This design was run with modified .lib files in place of the original ASAP7 PDK's. Gate delays, capacitances and power were changed (see the excerpt below), so these are not the results of the original ASAP7. The PDK's .lef, .gds and wire RC files are unchanged.

## config.mk

```make
export PLATFORM = asap7
export DESIGN_NAME = wb_arbiter
export DESIGN_NICKNAME = d
export VERILOG_FILES = /design/src/rtl/wb_arbiter.sv
export SDC_FILE = /design/constraint.sdc
export NUM_CORES = 1
export LEC_CHECK = 0
export ABC_AREA = 0
export BC_NLDM_LIB_FILES = /design/modified/asap7sc7p5t_AO_RVT_FF_nldm_211120.lib /design/modified/asap7sc7p5t_INVBUF_RVT_FF_nldm_220122.lib /design/modified/asap7sc7p5t_OA_RVT_FF_nldm_211120.lib /design/modified/asap7sc7p5t_SIMPLE_RVT_FF_nldm_211120.lib /design/modified/asap7sc7p5t_SEQ_RVT_FF_nldm_220123.lib
export BUFFER_PORTS_ARGS = -buffer_cell BUFx3_ASAP7_75t_R
export CELL_PAD_IN_SITES_DETAIL_PLACEMENT = 1
export CELL_PAD_IN_SITES_GLOBAL_PLACEMENT = 1
export CORE_UTILIZATION = 21
export CORNER = BC
export CTS_CLUSTER_DIAMETER = 10
export DETAILED_ROUTE_END_ITERATION = 6
export GPL_ROUTABILITY_DRIVEN = 0
export PLACE_DENSITY_LB_ADDON = 0.1
export SYNTH_ARGS = -nofsm -noshare
export SYNTH_HDL_FRONTEND = slang
export SYNTH_SLANG_ARGS = --single-unit
```

## constraint.sdc

```tcl
# times in ps, capacitances in fF
create_clock -name wb_clk_i -period 890 [get_ports wb_clk_i]
set_input_delay 89 -clock wb_clk_i [delete_from_list [all_inputs] [get_ports wb_clk_i]]
set_output_delay 89 -clock wb_clk_i [all_outputs]
set_load 10 [all_outputs]
```

## src/rtl/wb_arbiter.sv

```systemverilog
// Two-master round-robin Wishbone arbiter in front of one pipelined slave.
// Grants per cyc cycle and throttles each grant to MAX_OUTSTANDING unacked strobes.
module wb_arbiter #(
    parameter int unsigned DATA_WIDTH      = 32,
    parameter int unsigned ADDR_WIDTH      = 4,
    parameter int unsigned MAX_OUTSTANDING = 3
) (
    input  logic                  wb_clk_i,
    input  logic                  wb_rst_i,

    input  logic                  m0_wb_cyc_i,
    input  logic                  m0_wb_stb_i,
    input  logic                  m0_wb_we_i,
    input  logic [ADDR_WIDTH-1:0] m0_wb_adr_i,
    input  logic [DATA_WIDTH-1:0] m0_wb_dat_i,
    output logic [DATA_WIDTH-1:0] m0_wb_dat_o,
    output logic                  m0_wb_stall_o,
    output logic                  m0_wb_ack_o,

    input  logic                  m1_wb_cyc_i,
    input  logic                  m1_wb_stb_i,
    input  logic                  m1_wb_we_i,
    input  logic [ADDR_WIDTH-1:0] m1_wb_adr_i,
    input  logic [DATA_WIDTH-1:0] m1_wb_dat_i,
    output logic [DATA_WIDTH-1:0] m1_wb_dat_o,
    output logic                  m1_wb_stall_o,
    output logic                  m1_wb_ack_o,

    output logic                  s_wb_cyc_o,
    output logic                  s_wb_stb_o,
    output logic                  s_wb_we_o,
    output logic [ADDR_WIDTH-1:0] s_wb_adr_o,
    output logic [DATA_WIDTH-1:0] s_wb_dat_o,
    input  logic [DATA_WIDTH-1:0] s_wb_dat_i,
    input  logic                  s_wb_stall_i,
    input  logic                  s_wb_ack_i
);

    typedef enum logic [1:0] {StIdle, StGrant0, StGrant1} state_e;

    state_e     state_q, state_d;
    logic       last_q, last_d;
    logic [2:0] pending_q, pending_d;
    logic       full;
    logic       accept;

    assign full   = (pending_q == 3'(MAX_OUTSTANDING));
    assign accept = s_wb_stb_o & ~s_wb_stall_i;

    assign m0_wb_dat_o = s_wb_dat_i;
    assign m1_wb_dat_o = s_wb_dat_i;

    always_ff @(posedge wb_clk_i or posedge wb_rst_i) begin
        if (wb_rst_i) begin
            state_q   <= StIdle;
            last_q    <= 1'b1;
            pending_q <= '0;
        end else begin
            state_q   <= state_d;
            last_q    <= last_d;
            pending_q <= pending_d;
        end
    end

    always_comb begin
        state_d   = state_q;
        last_d    = last_q;
        pending_d = pending_q;
        // Accept and ack in the same cycle leave the count alone, even at zero.
        if (accept && !s_wb_ack_i) begin
            pending_d = pending_q + 3'd1;
        end else if (!accept && s_wb_ack_i && pending_q != 3'd0) begin
            pending_d = pending_q - 3'd1;
        end
        unique case (state_q)
            StIdle: begin
                pending_d = '0;
                if (m0_wb_cyc_i && m1_wb_cyc_i) begin
                    state_d = last_q ? StGrant0 : StGrant1;
                end else if (m0_wb_cyc_i) begin
                    state_d = StGrant0;
                end else if (m1_wb_cyc_i) begin
                    state_d = StGrant1;
                end
            end
            StGrant0: begin
                if (!m0_wb_cyc_i) begin
                    last_d    = 1'b0;
                    pending_d = '0;
                    state_d   = m1_wb_cyc_i ? StGrant1 : StIdle;
                end
            end
            StGrant1: begin
                if (!m1_wb_cyc_i) begin
                    last_d    = 1'b1;
                    pending_d = '0;
                    state_d   = m0_wb_cyc_i ? StGrant0 : StIdle;
                end
            end
            default: state_d = StIdle;
        endcase
    end

    always_comb begin
        s_wb_cyc_o    = 1'b0;
        s_wb_stb_o    = 1'b0;
        s_wb_we_o     = m0_wb_we_i;
        s_wb_adr_o    = m0_wb_adr_i;
        s_wb_dat_o    = m0_wb_dat_i;
        m0_wb_stall_o = 1'b1;
        m1_wb_stall_o = 1'b1;
        m0_wb_ack_o   = 1'b0;
        m1_wb_ack_o   = 1'b0;
        unique case (state_q)
            StGrant0: begin
                s_wb_cyc_o    = m0_wb_cyc_i;
                s_wb_stb_o    = m0_wb_cyc_i & m0_wb_stb_i & ~full;
                m0_wb_stall_o = s_wb_stall_i | full;
                m0_wb_ack_o   = s_wb_ack_i;
            end
            StGrant1: begin
                s_wb_cyc_o    = m1_wb_cyc_i;
                s_wb_stb_o    = m1_wb_cyc_i & m1_wb_stb_i & ~full;
                s_wb_we_o     = m1_wb_we_i;
                s_wb_adr_o    = m1_wb_adr_i;
                s_wb_dat_o    = m1_wb_dat_i;
                m1_wb_stall_o = s_wb_stall_i | full;
                m1_wb_ack_o   = s_wb_ack_i;
            end
            default: ;
        endcase
    end

endmodule

```

## asap7_excerpts/config.mk

```make
# From asap7/config.mk (excerpt)
# A value set with ?= is a default, which the design's own settings replace.
export DONT_USE_CELLS          = *x1p*_ASAP7* *xp*_ASAP7*
export DONT_USE_CELLS          += SDF* ICG*
export IO_PLACER_H             ?= M4
export IO_PLACER_V             ?= M5
export MIN_ROUTING_LAYER       ?= M2
export MIN_CLK_ROUTING_LAYER   ?= M4
export MAX_ROUTING_LAYER       ?= M7
```

## asap7_excerpts/tech.lef

```lef
# From asap7/lef/asap7_tech_1x_201209.lef (excerpt)
LAYER M2
  TYPE ROUTING ;
  DIRECTION HORIZONTAL ;
  WIDTH 0.018 ;
  PITCH 0.045 0.036 ;
END M2
LAYER M3
  TYPE ROUTING ;
  DIRECTION VERTICAL ;
  PITCH 0.036 ;
  WIDTH 0.018 ;
END M3
LAYER M4
  TYPE ROUTING ;
  DIRECTION HORIZONTAL ;
  PITCH 0.048 ;
  WIDTH 0.024 ;
END M4
LAYER M5
  TYPE ROUTING ;
  DIRECTION VERTICAL ;
  PITCH 0.048 ;
  WIDTH 0.024 ;
END M5
LAYER M6
  TYPE ROUTING ;
  DIRECTION HORIZONTAL ;
  PITCH 0.064 ;
  WIDTH 0.032 ;
END M6
LAYER M7
  TYPE ROUTING ;
  DIRECTION VERTICAL ;
  PITCH 0.064 ;
  WIDTH 0.032 ;
  TYPE ROUTING ;
  DIRECTION VERTICAL ;
END M7
# From asap7/lef/asap7sc7p5t_28_R_1x_220121a.lef (excerpt)
SITE asap7sc7p5t
  CLASS CORE ;
  SIZE 0.054 BY 0.270 ;
END asap7sc7p5t
```

## asap7_excerpts/setRC.tcl

```tcl
# From asap7/setRC.tcl (excerpt)
# kohm/um and fF/um, for estimates until the routed wires are extracted.
set_layer_rc -layer M2 -resistance 4.62311E-02 -capacitance 1.84542E-01
set_layer_rc -layer M3 -resistance 3.63251E-02 -capacitance 1.53955E-01
set_layer_rc -layer M4 -resistance 2.03083E-02 -capacitance 1.89434E-01
set_layer_rc -layer M5 -resistance 1.93005E-02 -capacitance 1.71593E-01
set_layer_rc -layer M6 -resistance 1.18619E-02 -capacitance 1.76146E-01
set_layer_rc -layer M7 -resistance 1.25311E-02 -capacitance 1.47030E-01
set_wire_rc -signal -resistance 3.23151E-02 -capacitance 1.73323E-01
set_wire_rc -clock -resistance 5.13971E-02 -capacitance 1.44549E-01
```

## asap7_excerpts/modified/cells.lib

```liberty
/* modified .lib (not the original values) */
/* Excerpt of the modified library that the flow read. Cells: for some kinds of gate, the type with
   the most total area after synthesis (run 1). It also covers part of the worst setup path after
   synthesis (run 1). Some of that path's arcs have their delay table, with only the index points
   near the path's slews and loads. The other tables are samples, cut to their first index points.
   All files have the units and conditions of the first. Other cells, attributes and tables are
   omitted. */
/* /design/modified/asap7sc7p5t_AO_RVT_FF_nldm_211120.lib (modified) */
library (asap7sc7p5t_AO_RVT_FF_nldm_211120) {
  delay_model : table_lookup;
  capacitive_load_unit (1,ff);
  leakage_power_unit : "1pW";
  time_unit : "1ps";
  voltage_unit : "1V";
  nom_voltage : 0.77;
  lu_table_template (delay_template_7x7_x1) {
    variable_1 : input_net_transition;
    variable_2 : total_output_net_capacitance;
  }
  power_lut_template (power_template_7x7_x1) {
    variable_1 : input_transition_time;
    variable_2 : total_output_net_capacitance;
  }
  cell (AO21x1_ASAP7_75t_R) {
    area : 0.08748;
    leakage_power () {
      value : 46.7486;
    }
    pin (Y) {
      direction : output;
      function : "(A1 * A2) + (B)";
      max_capacitance : 46.08;
      timing () {
        related_pin : "A2";
        timing_sense : positive_unate;
        timing_type : combinational;
        cell_rise (delay_template_7x7_x1) {
          index_1 ("40, 80");
          index_2 ("5.76, 11.52, 23.04");
          values ( \
            "40.1981, 58.7176, 95.529", \
            "44.5771, 63.2468, 100.46" \
          );
        }
      }
      internal_power () {
        related_pin : "B";
        when : "(!A1 * !A2)";
        rise_power (power_template_7x7_x1) {
          index_1 ("5, 10");
          index_2 ("0.72, 1.44");
          values ( \
            "0.118335, 0.123902", \
            "0.112653, 0.117234" \
          );
        }
      }
    }
    pin (A1) {
      direction : input;
      capacitance : 0.880411;
      rise_capacitance : 0.880411;
      fall_capacitance : 0.868468;
    }
    pin (A2) {
      direction : input;
      capacitance : 0.900526;
      rise_capacitance : 0.900526;
      fall_capacitance : 0.900281;
    }
    pin (B) {
      direction : input;
      capacitance : 0.900937;
      rise_capacitance : 0.890082;
      fall_capacitance : 0.900937;
    }
  }
}
/* /design/modified/asap7sc7p5t_INVBUF_RVT_FF_nldm_220122.lib (modified) */
library (asap7sc7p5t_INVBUF_RVT_FF_nldm_211120) {
  lu_table_template (delay_template_7x7_x1) {
    variable_1 : input_net_transition;
    variable_2 : total_output_net_capacitance;
  }
  power_lut_template (power_template_7x7_x1) {
    variable_1 : input_transition_time;
    variable_2 : total_output_net_capacitance;
  }
  cell (BUFx2_ASAP7_75t_R) {
    area : 0.0729;
    leakage_power () {
      value : 63.4944;
    }
    pin (Y) {
      direction : output;
      function : "A";
      max_capacitance : 92.16;
      internal_power () {
        related_pin : "A";
        rise_power (power_template_7x7_x1) {
          index_1 ("5, 10, 20");
          index_2 ("1.44, 2.88");
          values ( \
            "0.166727, 0.174336", \
            "0.161737, 0.168362", \
            "0.157499, 0.162128" \
          );
        }
      }
    }
    pin (A) {
      direction : input;
      capacitance : 0.848252;
      rise_capacitance : 0.848252;
      fall_capacitance : 0.847758;
    }
  }
  cell (BUFx5_ASAP7_75t_R) {
    area : 0.11664;
    pin (Y) {
      direction : output;
      function : "A";
      max_capacitance : 184.32;
      timing () {
        related_pin : "A";
        timing_sense : positive_unate;
        timing_type : combinational;
        cell_fall (delay_template_7x7_x1) {
          index_1 ("10, 20, 40");
          index_2 ("2.88, 5.76, 11.52");
          values ( \
            "29.9093, 33.4593, 39.3028", \
            "35.7408, 39.2606, 45.0407", \
            "45.4666, 49.1423, 55.106" \
          );
        }
      }
    }
    pin (A) {
      direction : input;
      capacitance : 1.01959;
      rise_capacitance : 1.01922;
      fall_capacitance : 1.01959;
    }
  }
  cell (INVx1_ASAP7_75t_R) {
    area : 0.04374;
    leakage_power () {
      value : 30.6592;
    }
    pin (Y) {
      direction : output;
      function : "!A";
      max_capacitance : 46.08;
      timing () {
        related_pin : "A";
        timing_sense : negative_unate;
        timing_type : combinational;
        cell_rise (delay_template_7x7_x1) {
          index_1 ("5, 10, 20");
          index_2 ("0.72, 1.44");
          values ( \
            "9.67835, 13.3584", \
            "12.4326, 16.4921", \
            "16.3303, 21.7226" \
          );
        }
      }
    }
    pin (A) {
      direction : input;
      capacitance : 0.752088;
      rise_capacitance : 0.752046;
      fall_capacitance : 0.752088;
    }
  }
}
/* /design/modified/asap7sc7p5t_OA_RVT_FF_nldm_211120.lib (modified) */
library (asap7sc7p5t_OA_RVT_FF_nldm_211120) {
  lu_table_template (delay_template_7x7_x1) {
    variable_1 : input_net_transition;
    variable_2 : total_output_net_capacitance;
  }
  cell (OA21x2_ASAP7_75t_R) {
    area : 0.10206;
    leakage_power () {
      value : 112.473;
    }
    pin (Y) {
      direction : output;
      function : "(A1 * B) + (A2 * B)";
      max_capacitance : 92.16;
      timing () {
        related_pin : "A1";
        timing_sense : positive_unate;
        timing_type : combinational;
        cell_rise (delay_template_7x7_x1) {
          index_1 ("5, 10");
          index_2 ("1.44, 2.88, 5.76");
          values ( \
            "24.7748, 28.7833, 35.6495", \
            "27.0897, 31.0992, 37.9601" \
          );
        }
      }
    }
    pin (A1) {
      direction : input;
      capacitance : 0.649275;
      rise_capacitance : 0.640626;
      fall_capacitance : 0.649275;
    }
    pin (A2) {
      direction : input;
      capacitance : 0.680915;
      rise_capacitance : 0.680915;
      fall_capacitance : 0.680842;
    }
    pin (B) {
      direction : input;
      capacitance : 0.668137;
      rise_capacitance : 0.668137;
      fall_capacitance : 0.660715;
    }
  }
}
/* /design/modified/asap7sc7p5t_SIMPLE_RVT_FF_nldm_211120.lib (modified) */
library (asap7sc7p5t_SIMPLE_RVT_FF_nldm_250407) {
  lu_table_template (delay_template_7x7) {
    variable_1 : input_net_transition;
    variable_2 : total_output_net_capacitance;
  }
  power_lut_template (power_template_7x7) {
    variable_1 : input_transition_time;
    variable_2 : total_output_net_capacitance;
  }
  cell (AND3x1_ASAP7_75t_R) {
    area : 0.08748;
    cell_leakage_power : 40.6238;
    leakage_power () {
      value : 40.6238;
    }
    pin (Y) {
      direction : output;
      function : "(A * B * C)";
      max_capacitance : 46.08;
      timing () {
        related_pin : "A";
        timing_sense : positive_unate;
        timing_type : combinational;
        cell_rise (delay_template_7x7) {
          index_1 ("5, 10, 20");
          index_2 ("0.72, 1.44, 2.88");
          values ( \
            "17.1568, 19.9452, 24.7066", \
            "18.5246, 21.2975, 26.0515", \
            "21.2359, 24.0233, 28.7923" \
          );
        }
      }
      internal_power () {
        related_pin : "C";
        rise_power (power_template_7x7) {
          index_1 ("5, 10, 20");
          index_2 ("0.72, 1.44");
          values ( \
            "0.191926, 0.197138", \
            "0.186267, 0.191423", \
            "0.181016, 0.184389" \
          );
        }
      }
    }
    pin (A) {
      direction : input;
      capacitance : 0.764387;
      rise_capacitance : 0.763334;
      fall_capacitance : 0.764387;
    }
    pin (B) {
      direction : input;
      capacitance : 0.716563;
      rise_capacitance : 0.716563;
      fall_capacitance : 0.703493;
    }
    pin (C) {
      direction : input;
      capacitance : 0.755138;
      rise_capacitance : 0.755138;
      fall_capacitance : 0.741169;
    }
  }
  cell (NAND2x1_ASAP7_75t_R) {
    area : 0.08748;
    cell_leakage_power : 58.4182;
    leakage_power () {
      value : 58.4182;
    }
    pin (Y) {
      direction : output;
      function : "(!A) + (!B)";
      max_capacitance : 46.08;
      timing () {
        related_pin : "A";
        timing_sense : negative_unate;
        timing_type : combinational;
        cell_rise (delay_template_7x7) {
          index_1 ("20, 40");
          index_2 ("0.72, 1.44, 2.88, 5.76");
          values ( \
            "12.2943, 14.6909, 18.764, 26.4519", \
            "16.4925, 19.5726, 24.8797, 33.49" \
          );
        }
      }
    }
    pin (A) {
      direction : input;
      capacitance : 1.42425;
      rise_capacitance : 1.42425;
      fall_capacitance : 1.37981;
    }
    pin (B) {
      direction : input;
      capacitance : 1.42633;
      rise_capacitance : 1.4242;
      fall_capacitance : 1.42633;
    }
  }
  cell (NOR2x1_ASAP7_75t_R) {
    area : 0.08748;
    cell_leakage_power : 45.4142;
    leakage_power () {
      value : 45.4142;
    }
    pin (Y) {
      direction : output;
      function : "(!A * !B)";
      max_capacitance : 46.08;
      timing () {
        related_pin : "A";
        timing_sense : negative_unate;
        timing_type : combinational;
        cell_rise (delay_template_7x7) {
          index_1 ("5, 10, 20");
          index_2 ("0.72, 1.44, 2.88");
          values ( \
            "7.00172, 8.95111, 12.7639", \
            "8.25938, 10.271, 14.1028", \
            "9.87965, 12.278, 16.5358" \
          );
        }
      }
    }
    pin (A) {
      direction : input;
      capacitance : 1.37269;
      rise_capacitance : 1.32647;
      fall_capacitance : 1.37269;
    }
    pin (B) {
      direction : input;
      capacitance : 1.39128;
      rise_capacitance : 1.39128;
      fall_capacitance : 1.38881;
    }
  }
  cell (OR3x1_ASAP7_75t_R) {
    area : 0.08748;
    cell_leakage_power : 42.956;
    leakage_power () {
      value : 42.956;
    }
    pin (Y) {
      direction : output;
      function : "(A) + (B) + (C)";
      max_capacitance : 46.08;
      timing () {
        related_pin : "A";
        timing_sense : positive_unate;
        timing_type : combinational;
        cell_rise (delay_template_7x7) {
          index_1 ("5, 10");
          index_2 ("0.72, 1.44");
          values ( \
            "18.4732, 22.3223", \
            "21.0756, 24.9295" \
          );
        }
      }
    }
    pin (A) {
      direction : input;
      capacitance : 0.85634;
      rise_capacitance : 0.85634;
      fall_capacitance : 0.854732;
    }
    pin (B) {
      direction : input;
      capacitance : 0.803275;
      rise_capacitance : 0.787913;
      fall_capacitance : 0.803275;
    }
    pin (C) {
      direction : input;
      capacitance : 0.846611;
      rise_capacitance : 0.829444;
      fall_capacitance : 0.846611;
    }
  }
  cell (TIEHIx1_ASAP7_75t_R) {
    area : 0.04374;
    cell_leakage_power : 0.691877;
    leakage_power () {
      value : 0.691877;
    }
    pin (H) {
      direction : output;
      function : "1";
    }
  }
  cell (XNOR2x2_ASAP7_75t_R) {
    area : 0.16038;
    cell_leakage_power : 142.016;
    leakage_power () {
      value : 142.016;
    }
    pin (Y) {
      direction : output;
      function : "(A * B) + (!A * !B)";
      max_capacitance : 92.16;
      timing () {
        related_pin : "A";
        timing_sense : non_unate;
        timing_type : combinational;
        cell_rise (delay_template_7x7) {
          index_1 ("5, 10");
          index_2 ("1.44, 2.88");
          values ( \
            "20.5279, 22.7727", \
            "21.6718, 23.9219" \
          );
        }
      }
    }
    pin (A) {
      direction : input;
      capacitance : 1.2554;
      rise_capacitance : 1.24796;
      fall_capacitance : 1.2554;
    }
    pin (B) {
      direction : input;
      capacitance : 1.17663;
      rise_capacitance : 1.17663;
      fall_capacitance : 1.06513;
    }
  }
}
/* /design/modified/asap7sc7p5t_SEQ_RVT_FF_nldm_220123.lib (modified) */
library (asap7sc7p5t_SEQ_RVT_FF_nldm_220123) {
  lu_table_template (delay_template_7x7) {
    variable_1 : input_net_transition;
    variable_2 : total_output_net_capacitance;
  }
  cell (DFFASRHQNx1_ASAP7_75t_R) {
    area : 0.37908;
    leakage_power () {
      value : 110.589;
    }
    pin (QN) {
      direction : output;
      function : "IQN";
      max_capacitance : 46.08;
      timing () {
        related_pin : "CLK";
        timing_sense : non_unate;
        timing_type : rising_edge;
        cell_fall (delay_template_7x7) {
          index_1 ("5, 10");
          index_2 ("2.88, 5.76, 11.52");
          values ( \
            "57.9782, 69.9235, 89.1879", \
            "59.8852, 71.8269, 91.0905" \
          );
        }
      }
    }
    pin (CLK) {
      direction : input;
      capacitance : 0.633972;
      rise_capacitance : 0.633972;
      fall_capacitance : 0.633727;
    }
    pin (D) {
      direction : input;
      capacitance : 0.785521;
      rise_capacitance : 0.785521;
      fall_capacitance : 0.781844;
    }
    pin (RESETN) {
      direction : input;
      capacitance : 1.01167;
      rise_capacitance : 1.01167;
      fall_capacitance : 1.00838;
    }
    pin (SETN) {
      direction : input;
      capacitance : 1.46722;
      rise_capacitance : 1.46426;
      fall_capacitance : 1.46722;
    }
    ff (IQN,IQNN) {
      clear : "!SETN";
      clocked_on : "CLK";
      next_state : "!D";
      preset : "!RESETN";
    }
  }
}
```

The following results are with the modified .lib, not the original.
Word-level counts from Yosys, hierarchy flattened --
Cells that the tools add are included.
Storage, ports and cells: bits in registers 6, bits in latches 0, bits in writable memories 0, ROM bits 0, input bits 114, output and inout port bits 107, logic and storage cells 56, memories 0
Operators by class: add/sub/neg operators 2, multipliers 0, divide/modulo/power cells 0, magnitude comparators 0, eq/ne operators 6, shift operators 0, mux-type cells 26, bitwise logic cells 8, reduce and logical (&&, ||, !) cells 11
Operators by type and width (count):
- 32-bit two-way mux | 1
- 2-bit two-way mux | 7
- 3-bit two-way mux | 4
- 3-bit case mux with 3 select lines | 1
- 1-bit two-way mux | 8
- 1-bit case mux with 2 select lines | 3
- 2-bit case mux with 3 select lines | 1
- 3-bit AND reduction | 2
- 1-bit bitwise AND | 5
- 1-bit logical AND | 4
- 4-bit two-way mux | 1
- 2-bit != test (second input constant) | 2
- 4-bit != test (second input constant) | 1
- 3-bit by 1-bit adder with 3-bit output (second input constant) | 1
- 3-bit by 2-bit == test with 1-bit output (second input constant) | 1
- 3-bit nonzero test | 1
- 3-bit by 1-bit subtractor with 3-bit output (second input constant) | 1
- 2-bit by 1-bit == test with 1-bit output (second input constant) | 1
- 2-bit == test (second input constant) | 1
- 1-bit logical NOT | 2
- 2-bit logical NOT | 1
- 1-bit inverter | 2
- 2-bit nonzero test | 1
- 1-bit OR | 1

Longest topological paths before layout --
Gate-level depths: netlist (run 1).
depth after elaboration 12, mapped depth 7, depth with buffers taken out 6

Worst setup path before layout (run 1) --
OpenSTA, ideal clock, no wires.
path type reg-to-output, start register state_q[0], end output port s_wb_adr_o[1], arrival time 281.0 ps, required time 801.0 ps, setup slack 520.0 ps, cell stages (with the launch flop) 6, buffers on the path 3, cell sequence DFFASRHQNx1 > BUFx5 > NAND2x1 > BUFx2 > BUFx2 > AO21x1
Between the ends: cells in the longest elaborated chain, start to end 2
RTL lines:
- start: declaration | RTL line 41 | state_e state_q, state_d;
- start signal: assignment | RTL line 55 | state_q <= StIdle;
- start signal: assignment | RTL line 59 | state_q <= state_d;
- 2-bit == test | RTL line 114 | unique case (state_q)
- 4-bit two-way mux | RTL line 114
- end: declaration | RTL line 32 | output logic [ADDR_WIDTH-1:0] s_wb_adr_o,
No other way between the ends.

Worst setup path in the final report (run 1) --
start register state_q[1], end output port s_wb_dat_o[16]
Between the ends: cells in the longest elaborated chain, start to end 2
RTL lines:
- 2-bit == test | RTL line 114
- 32-bit two-way mux | RTL line 114
- end: declaration | RTL line 33 | output logic [DATA_WIDTH-1:0] s_wb_dat_o,
No other way between the ends.

Cells and area after synthesis (run 1), for the excerpt's cell types --
Cells by type:
- BUFx2 | count 76, total area 5.540 um^2
- AND3x1 | count 40, total area 3.499 um^2
- AO21x1 | count 39, total area 3.412 um^2
- DFFASRHQNx1 | count 6, total area 2.274 um^2
- OA21x2 | count 7, total area 0.714 um^2
- NOR2x1 | count 6, total area 0.525 um^2
- NAND2x1 | count 4, total area 0.350 um^2
- XNOR2x2 | count 2, total area 0.321 um^2
- INVx1 | count 6, total area 0.262 um^2
- OR3x1 | count 3, total area 0.262 um^2
- BUFx5 | count 1, total area 0.117 um^2
- TIEHIx1 | count 1, total area 0.044 um^2
- types not in the excerpt (13) | count 20, total area 2.318 um^2
- total | count 211, total area 19.639 um^2

Slew, load and delay along the worst setup path after synthesis (run 1) --
OpenSTA, ideal clock, no wires.
Start of the path: path type reg-to-output, clock arrival at the launching flip-flop 0.0 ps
Arc by arc:
- DFFASRHQNx1 | pins CLK->QN, edges rise->fall, input transition 0.0 ps, fanout 3, load capacitance 3.03 fF, arc delay 56.7 ps
- BUFx5 | pins A->Y, edges fall->fall, input transition 34.2 ps, fanout 10, load capacitance 9.90 fF, arc delay 50.5 ps
- NAND2x1 | pins A->Y, edges fall->rise, input transition 26.3 ps, fanout 2, load capacitance 1.70 fF, arc delay 17.0 ps
- BUFx2 | pins A->Y, edges rise->rise, input transition 19.4 ps, fanout 10, load capacitance 8.79 fF, arc delay 46.3 ps
- BUFx2 | pins A->Y, edges rise->rise, input transition 49.0 ps, fanout 10, load capacitance 9.01 fF, arc delay 55.5 ps
- AO21x1 | pins A2->Y, edges rise->rise, input transition 51.1 ps, fanout 1, load capacitance 10.00 fF, arc delay 55.1 ps
At the end point: arrival time 281.0 ps, required time 801.0 ps, setup slack 520.0 ps

The following results are with the modified .lib, not the original.
==> flow_metrics.tcl, run 1 <==
set metrics [dict create \
    core-area_sq_um 90.8 \
    synth.avg_cell_area_sq_um 0.0931 \
    fp-row-count 35 \
    drt_pass1_iterations 2 \
    fillers 577 \
    drv_slew 0 \
    max_freq_mhz 1780 \
    syn_inst 211 \
    cts_buffers 3 \
    die-area_sq_um 136 \
    die_h_um 11.7 \
    grt_pass1_vias 1918 \
    hold_ws_ps 57.6 \
    critPathCaptureType "output pin" \
    layout_common_cells "126 x BUFx3, 40 x AND3x1, 39 x AO21x1" \
    clock-sinks 6 \
    cts_hold_buffers 0 \
    post_cts_resized 0 \
    overflow 0 \
    drv_cap 0 \
    p_leak_nw 11.7 \
    grt_util_all_layers_pct 5.78 \
    critPathRequiredTime_ps 801 \
    fp.dieW_um 11.7 \
    cts_tree "done" \
    vdd_drop_max_mv 0.882 \
    drt-vias-per-instance 6.03 \
    htree_levels 1 \
    path_max_fanout 44 \
    drt_wl_total_um 684 \
    n_antenna_cell 0 \
    final_common_cell "BUFx3" \
    netlist.area_leader.share_pct 28.2 \
    drt-initial-drc-count 30 \
    sw_frac_of_total_pct 67.0 \
    portBuffers 124 \
    setup_violations 0 \
    cts_setup_buffers 0 \
    syn_to_final_growth_pct 39.2 \
    clk_pin_slew_ps 19 \
    skew_ps 2.50 \
    grt_max_degree 45 \
    wl_per_cell_um 2.03 \
    async_flop_share_pct 100 \
    comb_power_share_pct 87.2 \
    final_antenna_net_count 0 \
    worst_setup_path_start_kind "flop" \
    grt_pass1_wl_um 1020 \
    place_ws_ps 383 \
    yosysTopAreaCell "BUFx2" \
    timing.final.crit_share_pct 63.0 \
    worst-slew-pin-transition_ps 149 \
    insertion_delay_ps 52 \
    criticalPathCategory "reg -> out" \
    cts_buffer_depth 2 \
    pwr-share-clk_pct 5.1 \
    p_per_area_mw_per_mm2 5780 \
    arrival_ps 471 \
    cts-root-buf "BUFx2" \
    start_util_pct 21.6 \
    seqPwrFrac_pct 7.7 \
    rsz0062_at_grt "false" \
    layout_setup_ws_ps 330 \
    hold_path.class "in -> async" \
    utilization_pct 30.1 \
    synthTopCellsByArea "BUFx2 28%, AND3x1 18%, AO21x1 17%" \
    vias 2032 \
    p_switching_uw 106 \
    outcome "finished clean" \
    dp_hpwl_um 570 \
    final.setup.tns_ps 0 \
    drive_gt1_share_pct 55.1 \
    ys_ff_latch 6 \
    slew_headroom_pct 53.6 \
    drc 0 \
    syn_area_sq_um 19.6 \
    hold_viol 0 \
    yosysWarnings 1 \
    ys_seq_area_share_pct 11.6 \
    internal-power_uw 52.2 \
    io_pins 221 \
    fin_nets 383 \
    ys.flop_type "DFFASRHQNx1" \
    post-route-min-period_ps 560 \
    synth_cell_types 25 \
]
-- synthesized netlist by cell type, types with 3 or more instances --
library cell / number
BUFx2: 76
NAND2x1: 4
AND2x2: 4
DFFASRHQNx1: 6
OA21x2: 7
OR3x1: 3
NOR2x1: 6
INVx1: 6
AND3x1: 40
AO21x1: 39
-- final cells by class --
class / count / area [sq um] / area share (%)
Tie cell: 6 / 0.262 / 0.960
Inverter: 7 / 0.379 / 1.39
Clock buffer: 3 / 0.219 / 0.800
Multi-Input combinational cell: 119 / 11.1 / 40.7
Timing Repair Buffer: 126 / 11.0 / 40.3
Tap cell: 70 / 2.04 / 7.47
Sequential cell: 6 / 2.27 / 8.32
-- registers in the layout (all words and copies together), names as in the netlist --
register   cells
pending_q      3
state_q        2
last_q         1
-- power groups by stage --
stage	combinational, mW	clock [mW]	sequential (mW)
floorplan	0.134	0	0.00951
global placement	0.139	0	0.0124
detailed placement	0.139	0	0.0124
CTS	0.139	0.00830	0.0122
global route	0.142	0.00887	0.0124
finish	0.138	0.00812	0.0121
-- path summary, 6_finish.rpt --
| path | start | endpoint | slack [ps] | cells after the start |
|---|---|---|---|---|
| setup / recovery | state_q[1] | s_wb_dat_o[16] | 330 | 5 |
| hold / removal | wb_rst_i | state_q[1] | 58 | 2 |
| setup reg to reg | state_q[0] | pending_q[1] | 521 | 6 |
| hold reg to reg | last_q | last_q | 80 | 2 |
| max in group asynchronous | wb_rst_i | last_q | 782 | 2 |
| min in group wb_clk_i | m1_wb_cyc_i | state_q[1] | 67 | 2 |
-- per-layer routing --
metal | GRT usage, % | routed length, um | up-vias | part of all wire, %
M7 | 0 | 0 | - | 0
M3 | 9.69 | 247 | 143 | 36
M5 | 2.72 | 64 | 24 | 9.4
M4 | 2.75 | 96 | 133 | 14
M1 | - | - | 766 | -
M6 | 0.422 | 3 | 0 | 0.44
M2 | 13.2 | 272 | 966 | 40
-- worst max-delay path, stage by stage, from the launching register on --
cell and delay, ps:
DFFASRHQNx1 93, INVx6 66, NAND2x1 95, BUFx3 78, AO21x1 29, BUFx3 38
-- stage by stage --
stage,area [sq um],total power [mW],instances
global route,27.3,0.164,337
floorplan,19.9,0.144,216
CTS,27.3,0.159,337
global placement,27.1,0.152,334
finish,27.3,0.158,337
detailed placement,27.1,0.151,334
-- logic make-up (layout without fill, tap and decap cells) --
kind of cell	Yosys count	in the layout	share of synthesized area [%]
compound gates	55	55	27.1
simple gates	62	62	28.0
xor+xnor	2	2	1.63
other cells	1	6	0.223
buf+inv	85	136	31.5
flops	6	6	11.6
Note: power is estimated with default switching activity, not from simulation.
==> run 2: changes to the inputs <==
- CORE_UTILIZATION: 21 -> 20
- clock period: 890 -> 538 ps (I/O delays scaled with it)
The following results are with the modified .lib, not the original.
==> run 2 against run 1 <==
Via count shrank 0.49%; cell count rose by 0.89%; first-iteration DRC count rose by 70%; sequential cell count unchanged; utilization down 1.4 points; die area up 4.1%; global-route usage shrank 0.33 points; count of clock-buffer cells in the layout is the same; final area up 0.75%; non-clock buffer count up 1; clock skew shrank 0.12 ps.
==> flow_metrics.tcl, run 2 (synthesis results as in run 1) <==
set metrics [dict create \
    final-instance-count-excl-fill 340 \
    numPlacedInstances 337 \
    criticalPathCategory "reg -> out" \
    drv_cap 0 \
    final.setup.tns_ps 0 \
    start_util_pct 20.4 \
    worst-slew-pin-transition_ps 176 \
    core-area_sq_um 96.1 \
    wl_per_cell_um 2.01 \
    die_h_um 11.9 \
    layout_common_cells "126 x BUFx3, 40 x AND3x1, 39 x AO21x1" \
    drt_wl_total_um 682 \
    io_pins 221 \
    place_ws_ps 151 \
    vias 2022 \
    skew_ps 2.38 \
    drt-vias-per-instance 5.95 \
    drive_gt1_share_pct 55.2 \
    max_freq_mhz 2270 \
    stdcell_area_sq_um 27.5 \
    overflow 0 \
    path_max_fanout 24 \
    n_antenna_cell 0 \
    cts_buffer_depth 2 \
    hold_viol 0 \
    fin_nets 384 \
    critPathCaptureType "output pin" \
    syn_to_final_growth_pct 40.2 \
    drv_slew 0 \
    utilization_pct 28.7 \
    grt_max_degree 45 \
    total_power_uw 262 \
    portBuffers 124 \
    post-route-min-period_ps 441 \
    drt_pass1_iterations 2 \
    top_regs "pending_q: 3 flops, state_q: 2 flops, last_q: 1 flops" \
    grt_pass1_vias 1943 \
    layout_setup_ws_ps 97.4 \
    worst-r2r-cell-count 6 \
    rr_endpoint "pending_q[1]" \
    p_leak_nw 11.8 \
    post_cts_resized 0 \
    vdd_drop_max_mv 1.71 \
    grt_util_all_layers_pct 5.45 \
    arrival_ps 387 \
    r2r-start "state_q[0]" \
    drc 0 \
    htree_levels 1 \
    dpl_cell_area_sq_um 27.3 \
    cts_tree "done" \
    fp.dieW_um 11.9 \
    final_antenna_net_count 0 \
    cts_setup_buffers 0 \
    outcome "finished clean" \
    worst_setup_path_start_kind "flop" \
    timing.final.crit_share_pct 81.9 \
    dp_hpwl_um 562 \
    p_per_area_mw_per_mm2 9530 \
    r2r_slack_ps 177 \
    multi_input_area_sq_um 11.1 \
    drt-initial-drc-count 51 \
    fillers 602 \
    insertion_delay_ps 51 \
    grt_pass1_wl_um 988 \
    critPathRequiredTime_ps 484 \
    slew_headroom_pct 44.9 \
    setup_violations 0 \
    die-area_sq_um 142 \
    final_common_cell "BUFx3" \
    cts_buffers 3 \
    rsz0062_at_grt "false" \
    cts-root-buf "BUFx2" \
    hold_path.class "in -> async" \
    largest_reg_flops 3 \
    fp-row-count 36 \
    clock-sinks 6 \
    clk_pin_slew_ps 17 \
    hold_ws_ps 24.9 \
    cts_hold_buffers 0 \
    regMostFlops "pending_q" \
    seqCellArea_sq_um 2.27 \
]
## run 2: power breakdown
group / total, mW / switching, mW / internal (mW)
combinational: 0.231 / 0.161 / 0.0697
sequential: 0.0189 / 0.00646 / 0.0125
clock: 0.0129 / 0.00742 / 0.00544
## run 2: worst max-delay path, stage by stage (launching register included)
cell and delay (ps):
DFFASRHQNx1 94, INVx6 26, NAND2x1 81, BUFx6f 61
AO21x1 24, BUFx3 38
## run 2: per-layer routing
layer | GRT usage (%) | wire (um) | share of wire (%)
M7 | 0 | 0 | 0
M6 | 0.505 | 4 | 0.59
M5 | 1.86 | 62 | 9.1
M4 | 2.66 | 106 | 16
M3 | 9.23 | 250 | 37
M2 | 12.8 | 259 | 38
## run 2: area by class of cell
type | instances | share of cell area (%)
clock buffers | 3 | 0.794
inverters | 7 | 1.38
multi-input cells | 119 | 40.4
flip-flops and latches | 6 | 8.26
well taps | 72 | 7.62
tie cells | 6 | 0.953
repair buffers | 127 | 40.6
## run 2: how the worst max path moves through the flow
stage / startpoint / end / slack, ps / depth (start not counted)
finish: state_q[1] / s_wb_dat_o[11] / 97 / 5
global route: state_q[1] / s_wb_dat_o[11] / 79 / 5
CTS: state_q[1] / s_wb_dat_o[24] / 95 / 5
detailed placement: state_q[1] / s_wb_dat_o[24] / 151 / 5
global placement: state_q[1] / s_wb_dat_o[30] / 156 / 5
floorplan: state_q[0] / s_wb_adr_o[1] / 203 / 5
==> run 3: changes to the inputs <==
- ABC_AREA: 0 -> 1
- CORE_UTILIZATION: 20 -> 19
- clock period: 538 -> 385 ps (I/O delays scaled with it)
The following results are with the modified .lib, not the original.
==> run 3 against run 2 <==
Synthesized area grew 6.8%; critical endpoint is now m0_wb_stall_o; utilization shrank 1.3 points; first-iteration DRC count shrank 35%; final area grew 6.8%; sequential power grew 120%; global-route usage shrank 0.57 points.
==> flow_metrics.tcl, run 3 <==
set metrics [dict create \
    outcome "finished clean" \
    start_util_pct 19.5 \
    fp.dieW_um 12.5 \
    sw_frac_of_total_pct 70.4 \
    grt_util_m3_pct 9.23 \
    async_flop_share_pct 100 \
    grt_use_m4_pct 2.14 \
    grt_pass1_wl_um 977 \
    grt_pass1_vias 2094 \
    drt_wl_total_um 662 \
    worst-r2r-cell-count 7 \
    die-area_sq_um 156 \
    n_antenna_cell 0 \
    synthTopCellsByArea "BUFx2 25%, AO21x1 17%, AND3x1 16%" \
    seqCellArea_sq_um 2.27 \
    syn_area_sq_um 21.0 \
    clk_pin_slew_ps 18 \
    hold_path.class "in -> async" \
    drt-initial-drc-count 33 \
    largest_reg_flops 3 \
    criticalPathCategory "reg -> out" \
    grt_max_degree 42 \
    max_stage_delay_ps 96 \
    hold_viol 0 \
    top_regs "pending_q: 3 flops, state_q: 2 flops, last_q: 1 flops" \
    internal-power_uw 226 \
    synth_cell_types 29 \
    total_power_uw 763 \
    arrival_ps 331 \
    drt_pass1_iterations 2 \
    cts_buffers 3 \
    crit_buf_inv 2 \
    skew_ps 2.27 \
    regMostFlops "pending_q" \
    crit_family "buffers and inverters" \
    vdd_drop_max_mv 6.06 \
    ys.flop_type "DFFASRHQNx1" \
    critPathRequiredTime_ps 347 \
    drc 0 \
    grt.busiest_layer "M2" \
    insertion_delay_ps 51 \
    cts_tree "done" \
    final.setup.tns_ps 0 \
    cts_hold_buffers 0 \
    io_pins 221 \
    die_h_um 12.5 \
    vias 2040 \
    synthTopCellsByCount "73 x BUFx2, 40 x AO21x1, 38 x AND3x1" \
    cts_setup_buffers 0 \
    ys_seq_area_share_pct 10.8 \
    cts-root-buf "BUFx2" \
    htree_levels 1 \
    final_common_cell "BUFx3" \
    comb_power_share_pct 92.2 \
    setup_violations 0 \
    final-instance-count-excl-fill 357 \
    portBuffers 124 \
    ys_ff_latch 6 \
    timing.final.crit_share_pct 96.0 \
    drt-vias-per-instance 5.71 \
    max_freq_mhz 2710 \
    path_max_fanout 41 \
    rsz0062_at_grt "false" \
    m2_length_um 212 \
    yosysTopAreaCell "BUFx2" \
    fin_nets 397 \
    cp_cell_sequence "BUFx6f, OR4x1, BUFx3" \
    netlist.area_leader.share_pct 25.4 \
    worst-slew-pin-transition_ps 104 \
    wl_m3_um 267 \
    layout_common_cells "125 x BUFx3, 40 x AO21x1, 38 x AND3x1" \
    post_cts_resized 0 \
    drive_gt1_share_pct 55.5 \
    fillers 634 \
    p_leak_nw 13.2 \
    yosysMostFrequentCell "BUFx2" \
    clock-sinks 6 \
    worst_setup_path_start_kind "flop" \
    syn_inst 221 \
    wl_per_cell_um 1.85 \
    overflow 0 \
    grtUsagem2_pct 9.35 \
    final_antenna_net_count 0 \
    synth.avg_cell_area_sq_um 0.0949 \
    drv_slew 0 \
    grt_util_all_layers_pct 4.88 \
    multi_input_area_sq_um 12.2 \
    core-area_sq_um 107 \
    slowest_stage "DFFASRHQNx1" \
    dp_hpwl_um 563 \
    numPlacedInstances 354 \
    p_switching_uw 537 \
    worst-path-stages 3 \
    syn_to_final_growth_pct 40.3 \
    seqPwrFrac_pct 5.5 \
    post-route-min-period_ps 369 \
    drv_cap 0 \
    fp-row-count 38 \
    critPathCaptureType "output pin" \
    cts_buffer_depth 2 \
    pwr-share-clk_pct 2.3 \
    yosysWarnings 1 \
    p_per_area_mw_per_mm2 25900 \
    wl_m4_um 88 \
    slew_headroom_pct 67.5 \
]
[run 3: per-stage QoR]
step / hold slack (ps) / setup WS [ps] / utilization, % / area, sq um
6_report: 8.43 / 15.6 / 27.4 / 29.4
5_1_grt: 8.35 / 4.01 / 27.4 / 29.4
4_1_cts: 8.67 / 12.2 / 27.4 / 29.4
3_5_place_dp: 64.9 / 68.2 / 27.2 / 29.2
3_3_place_gp: 64.6 / 70.9 / 27.2 / 29.2
2_1_floorplan: 39.6 / 71.7 / - / 21.2
[run 3: cell type report]
class	instances	area share (%)
repair buffers	129	39.2
inverters	13	2.58
flip-flops and latches	6	7.73
well taps	76	7.54
clock buffers	3	0.744
tie cells	6	0.892
multi-input cells	124	41.3
[run 3: path summary, 6_finish.rpt]
path	to	from	slack [ps]
worst max-delay path	m0_wb_stall_o	state_q[0]	16
worst min-delay path	pending_q[0]	wb_rst_i	8
worst max register to register	pending_q[2]	state_q[0]	68
worst min register to register	last_q	last_q	68
max in group asynchronous	last_q	wb_rst_i	327
min in group wb_clk_i	state_q[0]	m0_wb_cyc_i	17
[run 3: worst register-to-register path, delay by kind of cell (launching register included)]
family	cells	stage delay, ps
flops	1	96
simple gates	3	58
buf+inv	2	95
compound gates	2	52
[run 3: power groups by stage]
stage,Combinational (mW),Clock [mW],Sequential [mW]
after floorplan,0.622,0,0.0378
after global placement,0.712,0,0.0423
after detailed placement,0.711,0,0.0425
after CTS,0.712,0.0184,0.0421
after global routing,0.729,0.0192,0.0427
final,0.703,0.0179,0.0419
[run 3: cell families after synthesis]
family	count (synthesis)	synth area share, %
other	1	0.209
and+or+nand+nor	72	34.1
DFF	6	10.8
xor gates and xnor gates	2	1.53
AOI/OAI and AO/OA	50	22.4
buffers and inverters	90	30.9
[run 3: layer usage]
metal | up-vias | part of all wire [%]
M7 | - | 0
M6 | 0 | 0.30
M5 | 21 | 14
M4 | 155 | 13
M3 | 144 | 40
M2 | 933 | 32
M1 | 787 | -
